Note: the PDK is modified. The flow below ran on IHP SG13G2 with a modified .lib file, in which the cells' delays, pin capacitances and power were randomly rescaled. The results are therefore not those of the original IHP SG13G2. The other PDK files (.lef, .gds, wire RC) are unchanged.

===== src/rtl/cpu_pkg.sv =====
// Shared decode constants, ALU opcode encodings and the ID/EX control bundle
// used by the decode stage of the five-stage pipeline.
package cpu_pkg;

  localparam logic [5:0] OP_RTYPE = 6'h00;
  localparam logic [5:0] OP_BEQ   = 6'h04;
  localparam logic [5:0] OP_BNE   = 6'h05;
  localparam logic [5:0] OP_ADDI  = 6'h08;
  localparam logic [5:0] OP_ANDI  = 6'h0C;
  localparam logic [5:0] OP_ORI   = 6'h0D;
  localparam logic [5:0] OP_XORI  = 6'h0E;
  localparam logic [5:0] OP_LUI   = 6'h0F;
  localparam logic [5:0] OP_LW    = 6'h23;
  localparam logic [5:0] OP_SW    = 6'h2B;

  localparam logic [5:0] FN_SLL = 6'h00;
  localparam logic [5:0] FN_SRL = 6'h02;
  localparam logic [5:0] FN_SRA = 6'h03;
  localparam logic [5:0] FN_ADD = 6'h20;
  localparam logic [5:0] FN_SUB = 6'h22;
  localparam logic [5:0] FN_AND = 6'h24;
  localparam logic [5:0] FN_OR  = 6'h25;
  localparam logic [5:0] FN_XOR = 6'h26;

  localparam logic [3:0] ALUC_ADD = 4'b0000;
  localparam logic [3:0] ALUC_AND = 4'b0001;
  localparam logic [3:0] ALUC_XOR = 4'b0010;
  localparam logic [3:0] ALUC_SLL = 4'b0011;
  localparam logic [3:0] ALUC_SUB = 4'b0100;
  localparam logic [3:0] ALUC_OR  = 4'b0101;
  localparam logic [3:0] ALUC_LUI = 4'b0110;
  localparam logic [3:0] ALUC_SRL = 4'b0111;
  localparam logic [3:0] ALUC_SRA = 4'b1111;

  typedef struct packed {
    logic       wreg;
    logic       m2reg;
    logic       wmem;
    logic       aluimm;
    logic       shift;
    logic [3:0] aluc;
  } idex_ctrl_t;

endpackage


===== src/rtl/id_fwd_mux.sv =====
// Priority operand select for one register-file read port:
// r0 -> EX (non-load) -> MEM (load data or ALU) -> WB -> register file.
module id_fwd_mux #(
  parameter int DW = 32,
  parameter int AW = 5
) (
  input  logic [AW-1:0] r_i,
  input  logic [DW-1:0] q_i,
  input  logic          ex_wreg_i,
  input  logic          ex_m2reg_i,
  input  logic [AW-1:0] ex_rn_i,
  input  logic [DW-1:0] ex_alu_i,
  input  logic          mem_wreg_i,
  input  logic          mem_m2reg_i,
  input  logic [AW-1:0] mem_rn_i,
  input  logic [DW-1:0] mem_alu_i,
  input  logic [DW-1:0] mem_mo_i,
  input  logic          wb_wreg_i,
  input  logic [AW-1:0] wb_rn_i,
  input  logic [DW-1:0] wb_d_i,
  output logic [DW-1:0] d_o
);

  always_comb begin
    d_o = q_i;
    if (r_i == '0) begin
      d_o = '0;
    end else if (ex_wreg_i && !ex_m2reg_i && (ex_rn_i == r_i)) begin
      d_o = ex_alu_i;
    end else if (mem_wreg_i && (mem_rn_i == r_i)) begin
      d_o = mem_m2reg_i ? mem_mo_i : mem_alu_i;
    end else if (wb_wreg_i && (wb_rn_i == r_i)) begin
      // Register file writes on the edge that ends this cycle, so qa/qb are stale.
      d_o = wb_d_i;
    end
  end

endmodule


===== src/rtl/id_stage.sv =====
// Instruction-decode stage: decode, operand forwarding, load-use stall,
// branch resolution in ID and the ID/EX pipeline register.
module id_stage
  import cpu_pkg::*;
#(
  parameter int DW = 32,
  parameter int AW = 5
) (
  input  logic          clk,
  input  logic          clrn,
  input  logic [31:0]   inst,
  input  logic [DW-1:0] pc4,
  output logic [AW-1:0] rna,
  output logic [AW-1:0] rnb,
  input  logic [DW-1:0] qa,
  input  logic [DW-1:0] qb,
  input  logic          ex_wreg,
  input  logic          ex_m2reg,
  input  logic [AW-1:0] ex_rn,
  input  logic [DW-1:0] ex_alu,
  input  logic          mem_wreg,
  input  logic          mem_m2reg,
  input  logic [AW-1:0] mem_rn,
  input  logic [DW-1:0] mem_alu,
  input  logic [DW-1:0] mem_mo,
  input  logic          wb_wreg,
  input  logic [AW-1:0] wb_rn,
  input  logic [DW-1:0] wb_d,
  output logic          stall,
  output logic          br_taken,
  output logic [DW-1:0] br_target,
  output logic          e_wreg,
  output logic          e_m2reg,
  output logic          e_wmem,
  output logic          e_aluimm,
  output logic          e_shift,
  output logic [3:0]    e_aluc,
  output logic [DW-1:0] e_a,
  output logic [DW-1:0] e_b,
  output logic [DW-1:0] e_imm,
  output logic [AW-1:0] e_rn,
  output logic [DW-1:0] e_pc4
);

  logic [5:0]    op, fn;
  logic [AW-1:0] rs, rt, rd, dest;
  logic [DW-1:0] fwd_a, fwd_b, sext_imm, zext_imm, imm_ext;
  logic          wr_en, uses_rs, uses_rt, use_sext, is_beq, is_bne;
  idex_ctrl_t    dec;

  idex_ctrl_t    ctrl_d, ctrl_q;
  logic [DW-1:0] a_d, a_q, b_d, b_q, imm_d, imm_q, pc4_d, pc4_q;
  logic [AW-1:0] rn_d, rn_q;

  assign op  = inst[31:26];
  assign fn  = inst[5:0];
  assign rs  = inst[25:21];
  assign rt  = inst[20:16];
  assign rd  = inst[15:11];
  assign rna = rs;
  assign rnb = rt;

  assign sext_imm = {{(DW-16){inst[15]}}, inst[15:0]};
  assign zext_imm = {{(DW-16){1'b0}}, inst[15:0]};
  assign imm_ext  = use_sext ? sext_imm : zext_imm;

  id_fwd_mux #(.DW(DW), .AW(AW)) u_fwd_a (
    .r_i(rs), .q_i(qa),
    .ex_wreg_i(ex_wreg), .ex_m2reg_i(ex_m2reg), .ex_rn_i(ex_rn), .ex_alu_i(ex_alu),
    .mem_wreg_i(mem_wreg), .mem_m2reg_i(mem_m2reg), .mem_rn_i(mem_rn),
    .mem_alu_i(mem_alu), .mem_mo_i(mem_mo),
    .wb_wreg_i(wb_wreg), .wb_rn_i(wb_rn), .wb_d_i(wb_d),
    .d_o(fwd_a)
  );

  id_fwd_mux #(.DW(DW), .AW(AW)) u_fwd_b (
    .r_i(rt), .q_i(qb),
    .ex_wreg_i(ex_wreg), .ex_m2reg_i(ex_m2reg), .ex_rn_i(ex_rn), .ex_alu_i(ex_alu),
    .mem_wreg_i(mem_wreg), .mem_m2reg_i(mem_m2reg), .mem_rn_i(mem_rn),
    .mem_alu_i(mem_alu), .mem_mo_i(mem_mo),
    .wb_wreg_i(wb_wreg), .wb_rn_i(wb_rn), .wb_d_i(wb_d),
    .d_o(fwd_b)
  );

  // Unlisted opcodes/functs fall through the defaults and decode as a NOP.
  always_comb begin
    dec      = '0;
    dest     = rt;
    wr_en    = 1'b0;
    uses_rs  = 1'b0;
    uses_rt  = 1'b0;
    use_sext = 1'b1;
    is_beq   = 1'b0;
    is_bne   = 1'b0;
    case (op)
      OP_RTYPE: begin
        dest    = rd;
        wr_en   = 1'b1;
        uses_rs = 1'b1;
        uses_rt = 1'b1;
        case (fn)
          FN_ADD:  dec.aluc = ALUC_ADD;
          FN_SUB:  dec.aluc = ALUC_SUB;
          FN_AND:  dec.aluc = ALUC_AND;
          FN_OR:   dec.aluc = ALUC_OR;
          FN_XOR:  dec.aluc = ALUC_XOR;
          FN_SLL:  begin dec.aluc = ALUC_SLL; dec.shift = 1'b1; uses_rs = 1'b0; end
          FN_SRL:  begin dec.aluc = ALUC_SRL; dec.shift = 1'b1; uses_rs = 1'b0; end
          FN_SRA:  begin dec.aluc = ALUC_SRA; dec.shift = 1'b1; uses_rs = 1'b0; end
          default: begin wr_en = 1'b0; uses_rs = 1'b0; uses_rt = 1'b0; end
        endcase
      end
      OP_ADDI: begin wr_en = 1'b1; uses_rs = 1'b1; dec.aluimm = 1'b1; dec.aluc = ALUC_ADD; end
      OP_ANDI: begin wr_en = 1'b1; uses_rs = 1'b1; dec.aluimm = 1'b1; dec.aluc = ALUC_AND; use_sext = 1'b0; end
      OP_ORI:  begin wr_en = 1'b1; uses_rs = 1'b1; dec.aluimm = 1'b1; dec.aluc = ALUC_OR;  use_sext = 1'b0; end
      OP_XORI: begin wr_en = 1'b1; uses_rs = 1'b1; dec.aluimm = 1'b1; dec.aluc = ALUC_XOR; use_sext = 1'b0; end
      OP_LUI:  begin wr_en = 1'b1; dec.aluimm = 1'b1; dec.aluc = ALUC_LUI; use_sext = 1'b0; end
      OP_LW:   begin wr_en = 1'b1; uses_rs = 1'b1; dec.aluimm = 1'b1; dec.aluc = ALUC_ADD; dec.m2reg = 1'b1; end
      OP_SW:   begin uses_rs = 1'b1; uses_rt = 1'b1; dec.aluimm = 1'b1; dec.aluc = ALUC_ADD; dec.wmem = 1'b1; end
      OP_BEQ:  begin uses_rs = 1'b1; uses_rt = 1'b1; dec.aluc = ALUC_SUB; is_beq = 1'b1; end
      OP_BNE:  begin uses_rs = 1'b1; uses_rt = 1'b1; dec.aluc = ALUC_SUB; is_bne = 1'b1; end
      default: ;
    endcase
    dec.wreg = wr_en && (dest != '0);
  end

  assign stall = ex_wreg && ex_m2reg && (ex_rn != '0) &&
                 (((ex_rn == rs) && uses_rs) || ((ex_rn == rt) && uses_rt));

  assign br_taken  = !stall && ((is_beq && (fwd_a == fwd_b)) || (is_bne && (fwd_a != fwd_b)));
  assign br_target = pc4 + {sext_imm[DW-3:0], 2'b00};

  // A stalled cycle pushes an all-zero bubble; the same instruction re-decodes next cycle.
  always_comb begin
    ctrl_d = '0;
    a_d    = '0;
    b_d    = '0;
    imm_d  = '0;
    rn_d   = '0;
    pc4_d  = '0;
    if (!stall) begin
      ctrl_d = dec;
      a_d    = dec.shift ? {{(DW-5){1'b0}}, inst[10:6]} : fwd_a;
      b_d    = fwd_b;
      imm_d  = imm_ext;
      rn_d   = dest;
      pc4_d  = pc4;
    end
  end

  always_ff @(posedge clk or negedge clrn) begin
    if (!clrn) begin
      ctrl_q <= '0;
      a_q    <= '0;
      b_q    <= '0;
      imm_q  <= '0;
      rn_q   <= '0;
      pc4_q  <= '0;
    end else begin
      ctrl_q <= ctrl_d;
      a_q    <= a_d;
      b_q    <= b_d;
      imm_q  <= imm_d;
      rn_q   <= rn_d;
      pc4_q  <= pc4_d;
    end
  end

  assign e_wreg   = ctrl_q.wreg;
  assign e_m2reg  = ctrl_q.m2reg;
  assign e_wmem   = ctrl_q.wmem;
  assign e_aluimm = ctrl_q.aluimm;
  assign e_shift  = ctrl_q.shift;
  assign e_aluc   = ctrl_q.aluc;
  assign e_a      = a_q;
  assign e_b      = b_q;
  assign e_imm    = imm_q;
  assign e_rn     = rn_q;
  assign e_pc4    = pc4_q;

endmodule


===== config.mk =====
export PLATFORM = ihp-sg13g2
export DESIGN_NAME = id_stage
export DESIGN_NICKNAME = d
export VERILOG_FILES = /design/src/rtl/cpu_pkg.sv /design/src/rtl/id_fwd_mux.sv /design/src/rtl/id_stage.sv
export SDC_FILE = /design/constraint.sdc
export NUM_CORES = 1
export LEC_CHECK = 0
export ABC_AREA = 1
export BUFFER_PORTS_ARGS = -buffer_cell sg13g2_buf_2
export CORE_MARGIN = 25
export CORE_UTILIZATION = 46
export CTS_BUF_LIST = sg13g2_buf_8
export DETAILED_ROUTE_END_ITERATION = 10
export LIB_FILES = /design/modified/sg13g2_stdcell_typ_1p20V_25C.lib
export PLACE_DENSITY = 0.86
export SLEW_MARGIN = 20
export SYNTH_ARGS = -nofsm -noshare
export SYNTH_HDL_FRONTEND = slang
export SYNTH_SLANG_ARGS = --single-unit

===== constraint.sdc =====
create_clock -name clk -period 1.15 [get_ports clk]
set_input_delay 0.115 -clock clk [delete_from_list [all_inputs] [get_ports clk]]
set_output_delay 0.115 -clock clk [all_outputs]
set_load 0.005 [all_outputs]

===== ihp-sg13g2_excerpts/config.mk =====
# From ihp-sg13g2/config.mk (excerpt)
# The design's config.mk overrides what is set with ?=.
export DONT_USE_CELLS += \
sg13g2_lgcp_1 \
sg13g2_sighold \
sg13g2_slgcp_1 \
sg13g2_dfrbp_2
export IO_PLACER_V ?= Metal2
export IO_PLACER_H ?= Metal3
export MIN_ROUTING_LAYER    ?= Metal2
export MAX_ROUTING_LAYER    ?= Metal5

===== ihp-sg13g2_excerpts/tech.lef =====
# From ihp-sg13g2/lef/sg13g2_tech.lef (excerpt)
LAYER Metal2
  TYPE ROUTING ;
  DIRECTION VERTICAL ;
  PITCH 0.48 ;
  WIDTH 0.20 ;
END Metal2
LAYER Metal3
  TYPE ROUTING ;
  DIRECTION HORIZONTAL ;
  PITCH 0.42 ;
  WIDTH 0.20 ;
END Metal3
LAYER Metal4
  TYPE ROUTING ;
  DIRECTION VERTICAL ;
  PITCH 0.48 ;
  WIDTH 0.20 ;
END Metal4
LAYER Metal5
  TYPE ROUTING ;
  DIRECTION HORIZONTAL ;
  PITCH 0.42 ;
  WIDTH 0.20 ;
END Metal5
# From ihp-sg13g2/lef/sg13g2_stdcell.lef (excerpt)
SITE CoreSite
  CLASS CORE ;
  SIZE 0.48 BY 3.78 ;
END CoreSite

===== ihp-sg13g2_excerpts/setRC.tcl =====
# From ihp-sg13g2/setRC.tcl (excerpt)
# kohm/um and pF/um, for estimates until the routed wires are extracted.
set_layer_rc -layer Metal2 -resistance 2.53519E-03 -capacitance 1.69121E-04
set_layer_rc -layer Metal3 -resistance 1.54329E-03 -capacitance 1.82832E-04
set_layer_rc -layer Metal4 -resistance 6.31424E-04 -capacitance 1.66454E-04
set_layer_rc -layer Metal5 -resistance 6.84051E-04 -capacitance 8.57431E-05
set_wire_rc -signal -resistance 2.07259E-03 -capacitance 1.73072E-04
set_wire_rc -clock -resistance 2.48603E-03 -capacitance 1.44812E-04

===== ihp-sg13g2_excerpts/modified/cells.lib =====
/* modified .lib: these are not the original PDK's values */
/* Excerpt of the modified library that the flow read. It holds, for a selection of cell families,
   the type with the most total area after synthesis. Some cells of the worst setup path after
   synthesis are included. Delay tables are given for some arcs of that path, cut to the rows and
   columns near its slews and loads. Of an arc's conditions, only those that set its delay on the
   path are kept. Further tables are examples, with their first few index points only. Other cells,
   attributes and tables are omitted. */
/* /design/modified/sg13g2_stdcell_typ_1p20V_25C.lib (modified) */
library (sg13g2_stdcell_typ_1p20V_25C) {
  delay_model : table_lookup;
  capacitive_load_unit (1,pf);
  leakage_power_unit : "1pW";
  time_unit : "1ns";
  voltage_unit : "1V";
  input_threshold_pct_fall : 50;
  input_threshold_pct_rise : 50;
  nom_voltage : 1.2;
  output_threshold_pct_fall : 50;
  output_threshold_pct_rise : 50;
  slew_lower_threshold_pct_fall : 20;
  slew_lower_threshold_pct_rise : 20;
  slew_upper_threshold_pct_fall : 80;
  slew_upper_threshold_pct_rise : 80;
  power_lut_template (POWER_7x7ds1) {
    variable_1 : input_transition_time;
    variable_2 : total_output_net_capacitance;
  }
  lu_table_template (TIMING_DELAY_7x7ds1) {
    variable_1 : input_net_transition;
    variable_2 : total_output_net_capacitance;
  }
  power_lut_template (passive_POWER_7x1ds1) {
    variable_1 : input_transition_time;
  }
  cell (sg13g2_a21oi_1) {
    area : 9.072;
    cell_leakage_power : 185.453;
    pin (Y) {
      direction : "output";
      function : "!((A1*A2)+B1)";
      max_capacitance : 0.3;
      timing () {
        related_pin : "A1";
        timing_sense : negative_unate;
        timing_type : combinational;
        cell_rise (TIMING_DELAY_7x7ds1) {
          index_1 ("0.0186, 0.0966");
          index_2 ("0.001, 0.0234, 0.039");
          values ( \
            "0.0337753, 0.128666, 0.19349", \
            "0.0523064, 0.152037, 0.217166" \
          );
        }
      }
    }
    pin (A1) {
      direction : "input";
      capacitance : 0.00247141;
      rise_capacitance : 0.00244845;
      fall_capacitance : 0.00249437;
    }
    pin (A2) {
      direction : "input";
      capacitance : 0.00250058;
      rise_capacitance : 0.00253857;
      fall_capacitance : 0.00246259;
    }
    pin (B1) {
      direction : "input";
      capacitance : 0.0023602;
      rise_capacitance : 0.00241802;
      fall_capacitance : 0.00230239;
    }
  }
  cell (sg13g2_and2_1) {
    area : 9.072;
    cell_leakage_power : 192.654;
    pin (X) {
      direction : "output";
      function : "(A*B)";
      max_capacitance : 0.3;
      timing () {
        related_pin : "A";
        timing_sense : positive_unate;
        timing_type : combinational;
        cell_rise (TIMING_DELAY_7x7ds1) {
          index_1 ("0.0186, 0.0966, 0.174");
          index_2 ("0.001, 0.0234");
          values ( \
            "0.0391155, 0.0796984", \
            "0.0581074, 0.0992645", \
            "0.0705705, 0.112215" \
          );
        }
      }
    }
    pin (A) {
      direction : "input";
      capacitance : 0.00170352;
      rise_capacitance : 0.00170473;
      fall_capacitance : 0.0017023;
    }
    pin (B) {
      direction : "input";
      capacitance : 0.0016992;
      rise_capacitance : 0.00173496;
      fall_capacitance : 0.00166344;
    }
  }
  cell (sg13g2_buf_1) {
    area : 7.2576;
    cell_leakage_power : 204.086;
    pin (X) {
      direction : "output";
      function : "A";
      max_capacitance : 0.3;
    }
    pin (A) {
      direction : "input";
      capacitance : 0.00165227;
      rise_capacitance : 0.00167369;
      fall_capacitance : 0.00163086;
    }
  }
  cell (sg13g2_buf_4) {
    area : 14.5152;
    pin (X) {
      direction : "output";
      function : "A";
      max_capacitance : 1.2;
      timing () {
        related_pin : "A";
        timing_sense : positive_unate;
        timing_type : combinational;
        cell_fall (TIMING_DELAY_7x7ds1) {
          index_1 ("0.0186, 0.0966, 0.174");
          index_2 ("0.001, 0.0936");
          values ( \
            "0.0549512, 0.111448", \
            "0.0878637, 0.145248", \
            "0.109582, 0.168802" \
          );
        }
      }
    }
    pin (A) {
      direction : "input";
      capacitance : 0.00270257;
      rise_capacitance : 0.00281722;
      fall_capacitance : 0.00258793;
    }
  }
  cell (sg13g2_dfrbpq_1) {
    area : 48.9888;
    cell_leakage_power : 678.986;
    pin (Q) {
      direction : "output";
      function : "IQ";
      max_capacitance : 0.3;
      timing () {
        related_pin : "CLK";
        timing_sense : non_unate;
        timing_type : rising_edge;
        cell_rise (TIMING_DELAY_7x7ds1) {
          index_1 ("0.0186, 0.0966");
          index_2 ("0.001, 0.0234");
          values ( \
            "0.159438, 0.225987", \
            "0.197761, 0.264896" \
          );
        }
      }
    }
    pin (CLK) {
      direction : "input";
      capacitance : 0.00285277;
      rise_capacitance : 0.00305843;
      fall_capacitance : 0.00261283;
      internal_power () {
        rise_power (passive_POWER_7x1ds1) {
          index_1 ("0.0186, 0.0966");
          values ( \
            "0.0162388, 0.0156709" \
          );
        }
      }
    }
    pin (D) {
      direction : "input";
      capacitance : 0.00146221;
      rise_capacitance : 0.00145182;
      fall_capacitance : 0.00147261;
    }
    pin (RESET_B) {
      direction : "input";
      capacitance : 0.00523926;
      rise_capacitance : 0.00524949;
      fall_capacitance : 0.00523073;
    }
    ff (IQ,IQN) {
      clear : "RESET_B'";
      clocked_on : "CLK";
      next_state : "D";
    }
  }
  cell (sg13g2_inv_1) {
    area : 5.4432;
    cell_leakage_power : 92.6147;
    pin (Y) {
      direction : "output";
      function : "!(A)";
      max_capacitance : 0.3;
      timing () {
        related_pin : "A";
        timing_sense : negative_unate;
        timing_type : combinational;
        cell_rise (TIMING_DELAY_7x7ds1) {
          index_1 ("0.0186, 0.0966, 0.174");
          index_2 ("0.001, 0.0234, 0.039");
          values ( \
            "0.0133671, 0.055183, 0.0832891", \
            "0.0258917, 0.0827964, 0.112022", \
            "0.0321485, 0.10467, 0.137304" \
          );
        }
      }
    }
    pin (A) {
      direction : "input";
      capacitance : 0.00215059;
      rise_capacitance : 0.0021894;
      fall_capacitance : 0.00211178;
    }
  }
  cell (sg13g2_mux2_1) {
    area : 18.144;
    cell_leakage_power : 549.336;
    pin (X) {
      direction : "output";
      function : "(!S*A0)+(S*A1)";
      max_capacitance : 0.3;
      timing () {
        related_pin : "A0";
        timing_sense : positive_unate;
        timing_type : combinational;
        cell_rise (TIMING_DELAY_7x7ds1) {
          index_1 ("0.0186, 0.0966, 0.174");
          index_2 ("0.001, 0.0234, 0.039");
          values ( \
            "0.0583219, 0.110455, 0.143224", \
            "0.0845385, 0.136917, 0.169757", \
            "0.102379, 0.155416, 0.188362" \
          );
        }
      }
    }
    pin (A0) {
      direction : "input";
      capacitance : 0.00269713;
      rise_capacitance : 0.00273832;
      fall_capacitance : 0.00265594;
    }
    pin (A1) {
      direction : "input";
      capacitance : 0.00279807;
      rise_capacitance : 0.00283909;
      fall_capacitance : 0.00275705;
    }
    pin (S) {
      direction : "input";
      capacitance : 0.0048988;
      rise_capacitance : 0.00494369;
      fall_capacitance : 0.00485391;
    }
  }
  cell (sg13g2_nand2_1) {
    area : 7.2576;
    cell_leakage_power : 176.303;
    pin (Y) {
      direction : "output";
      function : "!(A*B)";
      max_capacitance : 0.3;
      internal_power () {
        related_pin : "B";
        rise_power (POWER_7x7ds1) {
          index_1 ("0.0186, 0.0966, 0.174");
          index_2 ("0.001, 0.0234");
          values ( \
            "0.00318413, 0.00342496", \
            "0.00293511, 0.00320275", \
            "0.00312502, 0.00310209" \
          );
        }
      }
    }
    pin (A) {
      direction : "input";
      capacitance : 0.00196243;
      rise_capacitance : 0.0019908;
      fall_capacitance : 0.00193407;
    }
    pin (B) {
      direction : "input";
      capacitance : 0.00202512;
      rise_capacitance : 0.0021053;
      fall_capacitance : 0.00194494;
    }
  }
  cell (sg13g2_nand3_1) {
    area : 9.072;
    pin (Y) {
      direction : "output";
      function : "!(A*B*C)";
      max_capacitance : 0.3;
      timing () {
        related_pin : "A";
        timing_sense : negative_unate;
        timing_type : combinational;
        cell_rise (TIMING_DELAY_7x7ds1) {
          index_1 ("0.0186, 0.0966, 0.174");
          index_2 ("0.001, 0.0234");
          values ( \
            "0.019214, 0.0670404", \
            "0.0369707, 0.099276", \
            "0.0457819, 0.124892" \
          );
        }
      }
    }
    pin (A) {
      direction : "input";
      capacitance : 0.00195824;
      rise_capacitance : 0.0019827;
      fall_capacitance : 0.00193378;
    }
    pin (B) {
      direction : "input";
      capacitance : 0.00204645;
      rise_capacitance : 0.00211814;
      fall_capacitance : 0.00197477;
    }
    pin (C) {
      direction : "input";
      capacitance : 0.00202584;
      rise_capacitance : 0.00210817;
      fall_capacitance : 0.0019435;
    }
  }
  cell (sg13g2_nor2_1) {
    area : 7.2576;
    cell_leakage_power : 136.824;
    pin (Y) {
      direction : "output";
      function : "!(A+B)";
      max_capacitance : 0.3;
      internal_power () {
        related_pin : "B";
        rise_power (POWER_7x7ds1) {
          index_1 ("0.0186, 0.0966");
          index_2 ("0.001, 0.0234, 0.039");
          values ( \
            "0.0041223, 0.00489333, 0.00489796", \
            "0.00396835, 0.00442589, 0.00449144" \
          );
        }
      }
    }
    pin (A) {
      direction : "input";
      capacitance : 0.00249336;
      rise_capacitance : 0.00246999;
      fall_capacitance : 0.00251673;
    }
    pin (B) {
      direction : "input";
      capacitance : 0.00239363;
      rise_capacitance : 0.00245407;
      fall_capacitance : 0.00233318;
    }
  }
  cell (sg13g2_nor4_1) {
    area : 10.8864;
    pin (Y) {
      direction : "output";
      function : "!(A+B+C+D)";
      max_capacitance : 0.3;
      timing () {
        related_pin : "A";
        timing_sense : negative_unate;
        timing_type : combinational;
        cell_rise (TIMING_DELAY_7x7ds1) {
          index_1 ("0.0186, 0.0966");
          index_2 ("0.001, 0.0234, 0.039");
          values ( \
            "0.0984895, 0.325212, 0.481074", \
            "0.119987, 0.347372, 0.503629" \
          );
        }
      }
    }
    pin (A) {
      direction : "input";
      capacitance : 0.00244913;
      rise_capacitance : 0.00242097;
      fall_capacitance : 0.00247729;
    }
    pin (B) {
      direction : "input";
      capacitance : 0.00246246;
      rise_capacitance : 0.00245497;
      fall_capacitance : 0.00246994;
    }
    pin (C) {
      direction : "input";
      capacitance : 0.00243731;
      rise_capacitance : 0.00244866;
      fall_capacitance : 0.00242595;
    }
    pin (D) {
      direction : "input";
      capacitance : 0.00232272;
      rise_capacitance : 0.00239806;
      fall_capacitance : 0.0022474;
    }
  }
  cell (sg13g2_o21ai_1) {
    area : 9.072;
    cell_leakage_power : 196.292;
    pin (Y) {
      direction : "output";
      function : "!((A1+A2)*B1)";
      max_capacitance : 0.3;
      timing () {
        related_pin : "A2";
        timing_sense : negative_unate;
        timing_type : combinational;
        cell_rise (TIMING_DELAY_7x7ds1) {
          index_1 ("0.0186, 0.0966");
          index_2 ("0.001, 0.0234");
          values ( \
            "0.0485416, 0.179582", \
            "0.0729548, 0.209153" \
          );
        }
      }
    }
    pin (A1) {
      direction : "input";
      capacitance : 0.00337155;
      rise_capacitance : 0.00346418;
      fall_capacitance : 0.00327892;
    }
    pin (A2) {
      direction : "input";
      capacitance : 0.0033406;
      rise_capacitance : 0.00352754;
      fall_capacitance : 0.00315366;
    }
    pin (B1) {
      direction : "input";
      capacitance : 0.00320963;
      rise_capacitance : 0.00329962;
      fall_capacitance : 0.00311964;
    }
  }
  cell (sg13g2_xnor2_1) {
    area : 14.5152;
    cell_leakage_power : 438.226;
    pin (Y) {
      direction : "output";
      function : "!(A^B)";
      max_capacitance : 0.3;
    }
    pin (A) {
      direction : "input";
      capacitance : 0.00483474;
      rise_capacitance : 0.00486328;
      fall_capacitance : 0.0048062;
    }
    pin (B) {
      direction : "input";
      capacitance : 0.00437595;
      rise_capacitance : 0.00439426;
      fall_capacitance : 0.00435763;
    }
  }
  cell (sg13g2_xor2_1) {
    area : 14.5152;
    pin (X) {
      direction : "output";
      function : "(A^B)";
      max_capacitance : 0.3;
      timing () {
        related_pin : "A";
        timing_sense : positive_unate;
        timing_type : combinational;
        when : "!B";
        cell_fall (TIMING_DELAY_7x7ds1) {
          index_1 ("0.0186, 0.0966");
          index_2 ("0.001, 0.0234");
          values ( \
            "0.0885335, 0.150682", \
            "0.117748, 0.18092" \
          );
        }
      }
    }
    pin (A) {
      direction : "input";
      capacitance : 0.00494093;
      rise_capacitance : 0.00499974;
      fall_capacitance : 0.00488212;
    }
    pin (B) {
      direction : "input";
      capacitance : 0.00441662;
      rise_capacitance : 0.00448642;
      fall_capacitance : 0.00434683;
    }
  }
}

# results with the modified .lib
-- Cells and area after synthesis, for the excerpt's cell types
- instances and area (library cell ; count ; area of all instances (um2)):
    dfrbpq_1 ; 127 ; 6221.6
    nand2_1 ; 372 ; 2699.8
    nand3_1 ; 164 ; 1487.8
    nor2_1 ; 143 ; 1037.8
    inv_1 ; 174 ; 947.1
    o21ai_1 ; 83 ; 753.0
    mux2_1 ; 32 ; 580.6
    xnor2_1 ; 37 ; 537.1
    buf_1 ; 71 ; 515.3
    a21oi_1 ; 31 ; 281.2
    xor2_1 ; 16 ; 232.2
    buf_4 ; 12 ; 174.2
    and2_1 ; 10 ; 90.7
    nor4_1 ; 7 ; 76.2
    types not in the excerpt (20) ; 164 ; 1787.1
    total ; 1443 ; 17421.8

-- Cell delays on the worst setup path before layout
OpenSTA, ideal clock, no wires.
- kind: input to output
- arrival at the input port: 0.1150 ns
- arc by arc (library cell ; timing arc ; edge in and out ; input transition (ns) ; load capacitance (pF) ; arc delay (ns) ; arrival at the output (ns)):
    buf_4 ; A->X ; rise->rise ; 0.0000 ; 0.0200 ; 0.0672 ; 0.1822
    xnor2_1 ; A->Y ; rise->rise ; 0.0321 ; 0.0021 ; 0.0825 ; 0.2647
    nand4_1 ; C->Y ; rise->fall ; 0.0498 ; 0.0026 ; 0.0766 ; 0.3414
    buf_4 ; A->X ; fall->fall ; 0.0558 ; 0.0309 ; 0.0890 ; 0.4304
    buf_8 ; A->X ; fall->fall ; 0.0345 ; 0.0291 ; 0.0709 ; 0.5012
    o21ai_1 ; A2->Y ; fall->rise ; 0.0237 ; 0.0020 ; 0.0560 ; 0.5572
    nand2_1 ; A->Y ; rise->fall ; 0.0478 ; 0.0019 ; 0.0322 ; 0.5894
    nand3_1 ; A->Y ; fall->rise ; 0.0234 ; 0.0020 ; 0.0224 ; 0.6118
    nand3_1 ; A->Y ; rise->fall ; 0.0253 ; 0.0072 ; 0.0632 ; 0.6750
    xor2_1 ; A->X ; fall->fall ; 0.0649 ; 0.0025 ; 0.1100 ; 0.7850
    nor4_1 ; A->Y ; fall->rise ; 0.0442 ; 0.0021 ; 0.1168 ; 0.9018
    nand4_1 ; B->Y ; rise->fall ; 0.0864 ; 0.0015 ; 0.0734 ; 0.9752
    nand2b_1 ; A_N->Y ; fall->fall ; 0.0494 ; 0.0034 ; 0.0644 ; 1.0396
    nand2b_1 ; A_N->Y ; fall->fall ; 0.0294 ; 0.0025 ; 0.0551 ; 1.0947
    a21oi_1 ; A1->Y ; fall->rise ; 0.0232 ; 0.0050 ; 0.0519 ; 1.1466
- data arrival time: 1.1466 ns
- required time: 1.0350 ns
- setup slack: -0.1116 ns

# results with the modified .lib
==> key figures <==
Drt
  • Total wire length: 68,300 microns
  • Wl on Metal2: 33,800 microns
  • DR iter-0 viols: 1,386
  • ANT nets after route: 0
  • First-pass DRT Iterations: 5
  • Post-route DRC: 0
  • Drt via density: 5.79
  • Routed WL per cell: 29.4 microns
  • Via Count: 13,500
  • Metal4 WL: 7050 microns
  • Metal3 WL post-DR: 27,500 microns

Synth
  • #FFs+latches synth: 127
  • Main synth FF type: dfrbpq_1
  • Register area share after synthesis: 35.7%
  • Post-synthesis cell type count: 34
  • Syn Nets: 1,721
  • Synth area leader: dfrbpq_1
  • Synth warn: 1
  • Cell area after synthesis: 0.0174 sq mm
  • Synth top area cells: dfrbpq_1, nand2_1, nand3_1
  • Syn Area/Cell: 12.1 sq um
  • Cells after Synth: 1,443
  • Yosys top cell area share: 35.7%

Floorplanning
  • Die Wd: 245 microns
  • Placeable core area: 0.0374 sq mm
  • Die H: 245 microns
  • Io pins: 464
  • Tap cells: 0
  • Initial Util: 46.6%
  • Row count: 51
  • Die area: 0.0598 sq mm

Clock tree
  • # H-tree levels: 5
  • Num CTS Buffers: 49
  • CTS tree: done
  • Clock Tree Buf Depth: 3
  • Clock sinks: 127
  • Clock Pin Slew Worst Setup and Hold Paths: 0.02 ns
  • Clk root buf: buf_8

Place
  • Post-DP HPWL: 53,800 microns
  • IO Port Bufs: 463
  • Final GP Congestion: 0.604
  • Total placed instance area: 0.0236 sq mm
  • Placed insts: 2,188

Critical path
  • CP max stage delay: 0.16 ns
  • Critical path's most frequent cell: nand4_1
  • CP endpoint kind: primary output
  • CP max FO: 6
  • Worst EP arrival: 1.79 ns
  • Crit path required time: 1.03 ns
  • Slowest CP cell: nand4_1
  • Worst-path cell chain: buf_2 -> xnor2_1 -> nand4_1 -> buf_8 -> buf_16 -> buf_16 -> o21ai_1 -> nand2_1 -> nand3_1 -> nand3_1 -> buf_1 -> nand2_2 -> nand4_1 -> nor4_2 -> nand4_1 -> nand2b_2 -> buf_1 -> nand2_2 -> a21oi_2 -> buf_2
  • Critical path class: input pin to primary output
  • CP Launch Type: input pin

Cells and area
  • Nets: 2,605
  • Final instance area: 0.0262 sq mm
  • Final Util: 70.0%
  • Area delta synth->final: 50.2%
  • Layout cell share with drive strength beyond 1: 30.3%
  • Commonest non-fill, non-tap cell in the layout: buf_2
  • Commonest cells after routing, fill and taps aside: buf_2, buf_1, nand2_1, inv_1, nand3_1
  • ANT cells: 0
  • Final cell count without fillers: 2,326

Global routing
  • Vias in the first global route: 13,200
  • GRT Util Overall: 14.6%
  • Total grt overflow: 0
  • Initial antenna violation count: 0
  • First-pass GRT wire length: 97,600 microns
  • Largest net degree at the start of global routing: 17

Timing
  • Final min period: 1.90 ns
  • Worst slew pin tran: 0.219 ns
  • Max Clock Freq: 526 MHz
  • Setup ws final: -0.752 ns
  • Max-fanout violation count: 1
  • Crit share post-route: 165%
  • Slew Limit Headroom: 91.3%
  • Final setup viols: 21
  • Max-slew violation count: 0
  • Fin. Hold Viols: 0
  • RSZ-0062 raised after global routing: yes

Hold path
  • Worst min path class: input pin to flip-flop

Pwr
  • Pleak: 1.80 uW
  • Cell Pwr Density: 660 mW/mm^2
  • Largest vdd supply drop: 17.2 mV

Run status
  • Failing checks: fanout limit, setup timing
  • Run status: finished, violations left

Job
  • Number of max-cap violations: 0
worst paths after layout:
check | startpoint | end | slack (ns) | cells past startpoint
max in group asynchronous | clrn | e_b[3]$_DFF_PN0_ | 0.54 | 3
min in group asynchronous | clrn | e_pc4[23]$_DFF_PN0_ | 0.29 | 2
max | inst[24] | br_taken | -0.75 | 20
min | pc4[30] | e_pc4[30]$_DFF_PN0_ | 0.02 | 3
power by group:
part	switching (uW)	total [uW]	internal, uW
Combinational	1340	3120	1780
Clock	1430	4990	3560
Sequential	52.4	9170	9120
layout make-up:
| cell class | count | area (sq um) |
|---|---|---|
| inverter | 189 | 1120 |
| sequential | 127 | 6220 |
| timing repair buffer | 941 | 8440 |
| clock buffer | 49 | 1160 |
| multi-input combinational | 1019 | 9230 |
| fill | 1780 | 11200 |
| clock inverter | 1 | 5.44 |
cell families after synthesis:
kind of cell | after synthesis | share of synthesized area [%]
compound gates | 125 | 6.81
buf+inv | 297 | 12.2
xor+xnor | 53 | 4.42
simple gates | 809 | 37.6
mux | 32 | 3.33
flops | 127 | 35.7
per-stage QoR:
stage / worst slack [ns] / TNS (ns) / total power, uW / hold WS (ns)
6_report: -0.752 / -7.20 / 17300 / 0.0238
5_1_grt: -0.867 / -9.58 / 17800 / 0.00181
4_1_cts: -0.647 / -7.06 / 17100 / 0.00254
3_5_place_dp: -0.735 / -12.12 / 12000 / 0.253
3_3_place_gp: -0.666 / -8.32 / 11900 / 0.251
2_1_floorplan: -0.105 / -0.177 / 10500 / 0.189
per-layer routing:
metal	global-route usage, %	vias to the layer above	share of wire, %
Metal5	0	-	0.053
Metal2	37.0	6231	49
Metal3	20.7	870	40
Metal1	-	6368	-
Metal4	2.58	6	10
sequential cells by signal (all words and copies together), names as in the netlist:
signal    cells
e_aluc        4
e_b          32
e_wreg        1
e_pc4        32
e_m2reg       1
e_imm        17
e_a          32
e_wmem        1
e_shift       1
e_aluimm      1
e_rn          5
Yosys cell counts (24+ instances only):
library cell    n
nand2_1       372
nand2_2        33
dfrbpq_1      127
xnor2_1        37
nand2b_1       24
inv_1         174
buf_1          71
o21ai_1        83
mux2_1         32
nor2_1        143
a21oi_1        31
nand3_1       164
critical path: cells and delay by family:
kind,cells,cell delay [ns]
compound gates,2,0.11
buf+inv,7,0.55
xor+xnor,1,0.10
simple gates,10,0.91
repair_timing:
action                                  in CTS  in global routing
endpoints found under the hold margin        0                  3
resized for setup                           60                 59
hold buffers                                 0                  3
pin swaps                                   24                 30
endpoints found under the setup margin      19                 32
setup buffers                              152                 38
(Power assumes the default switching activity.)
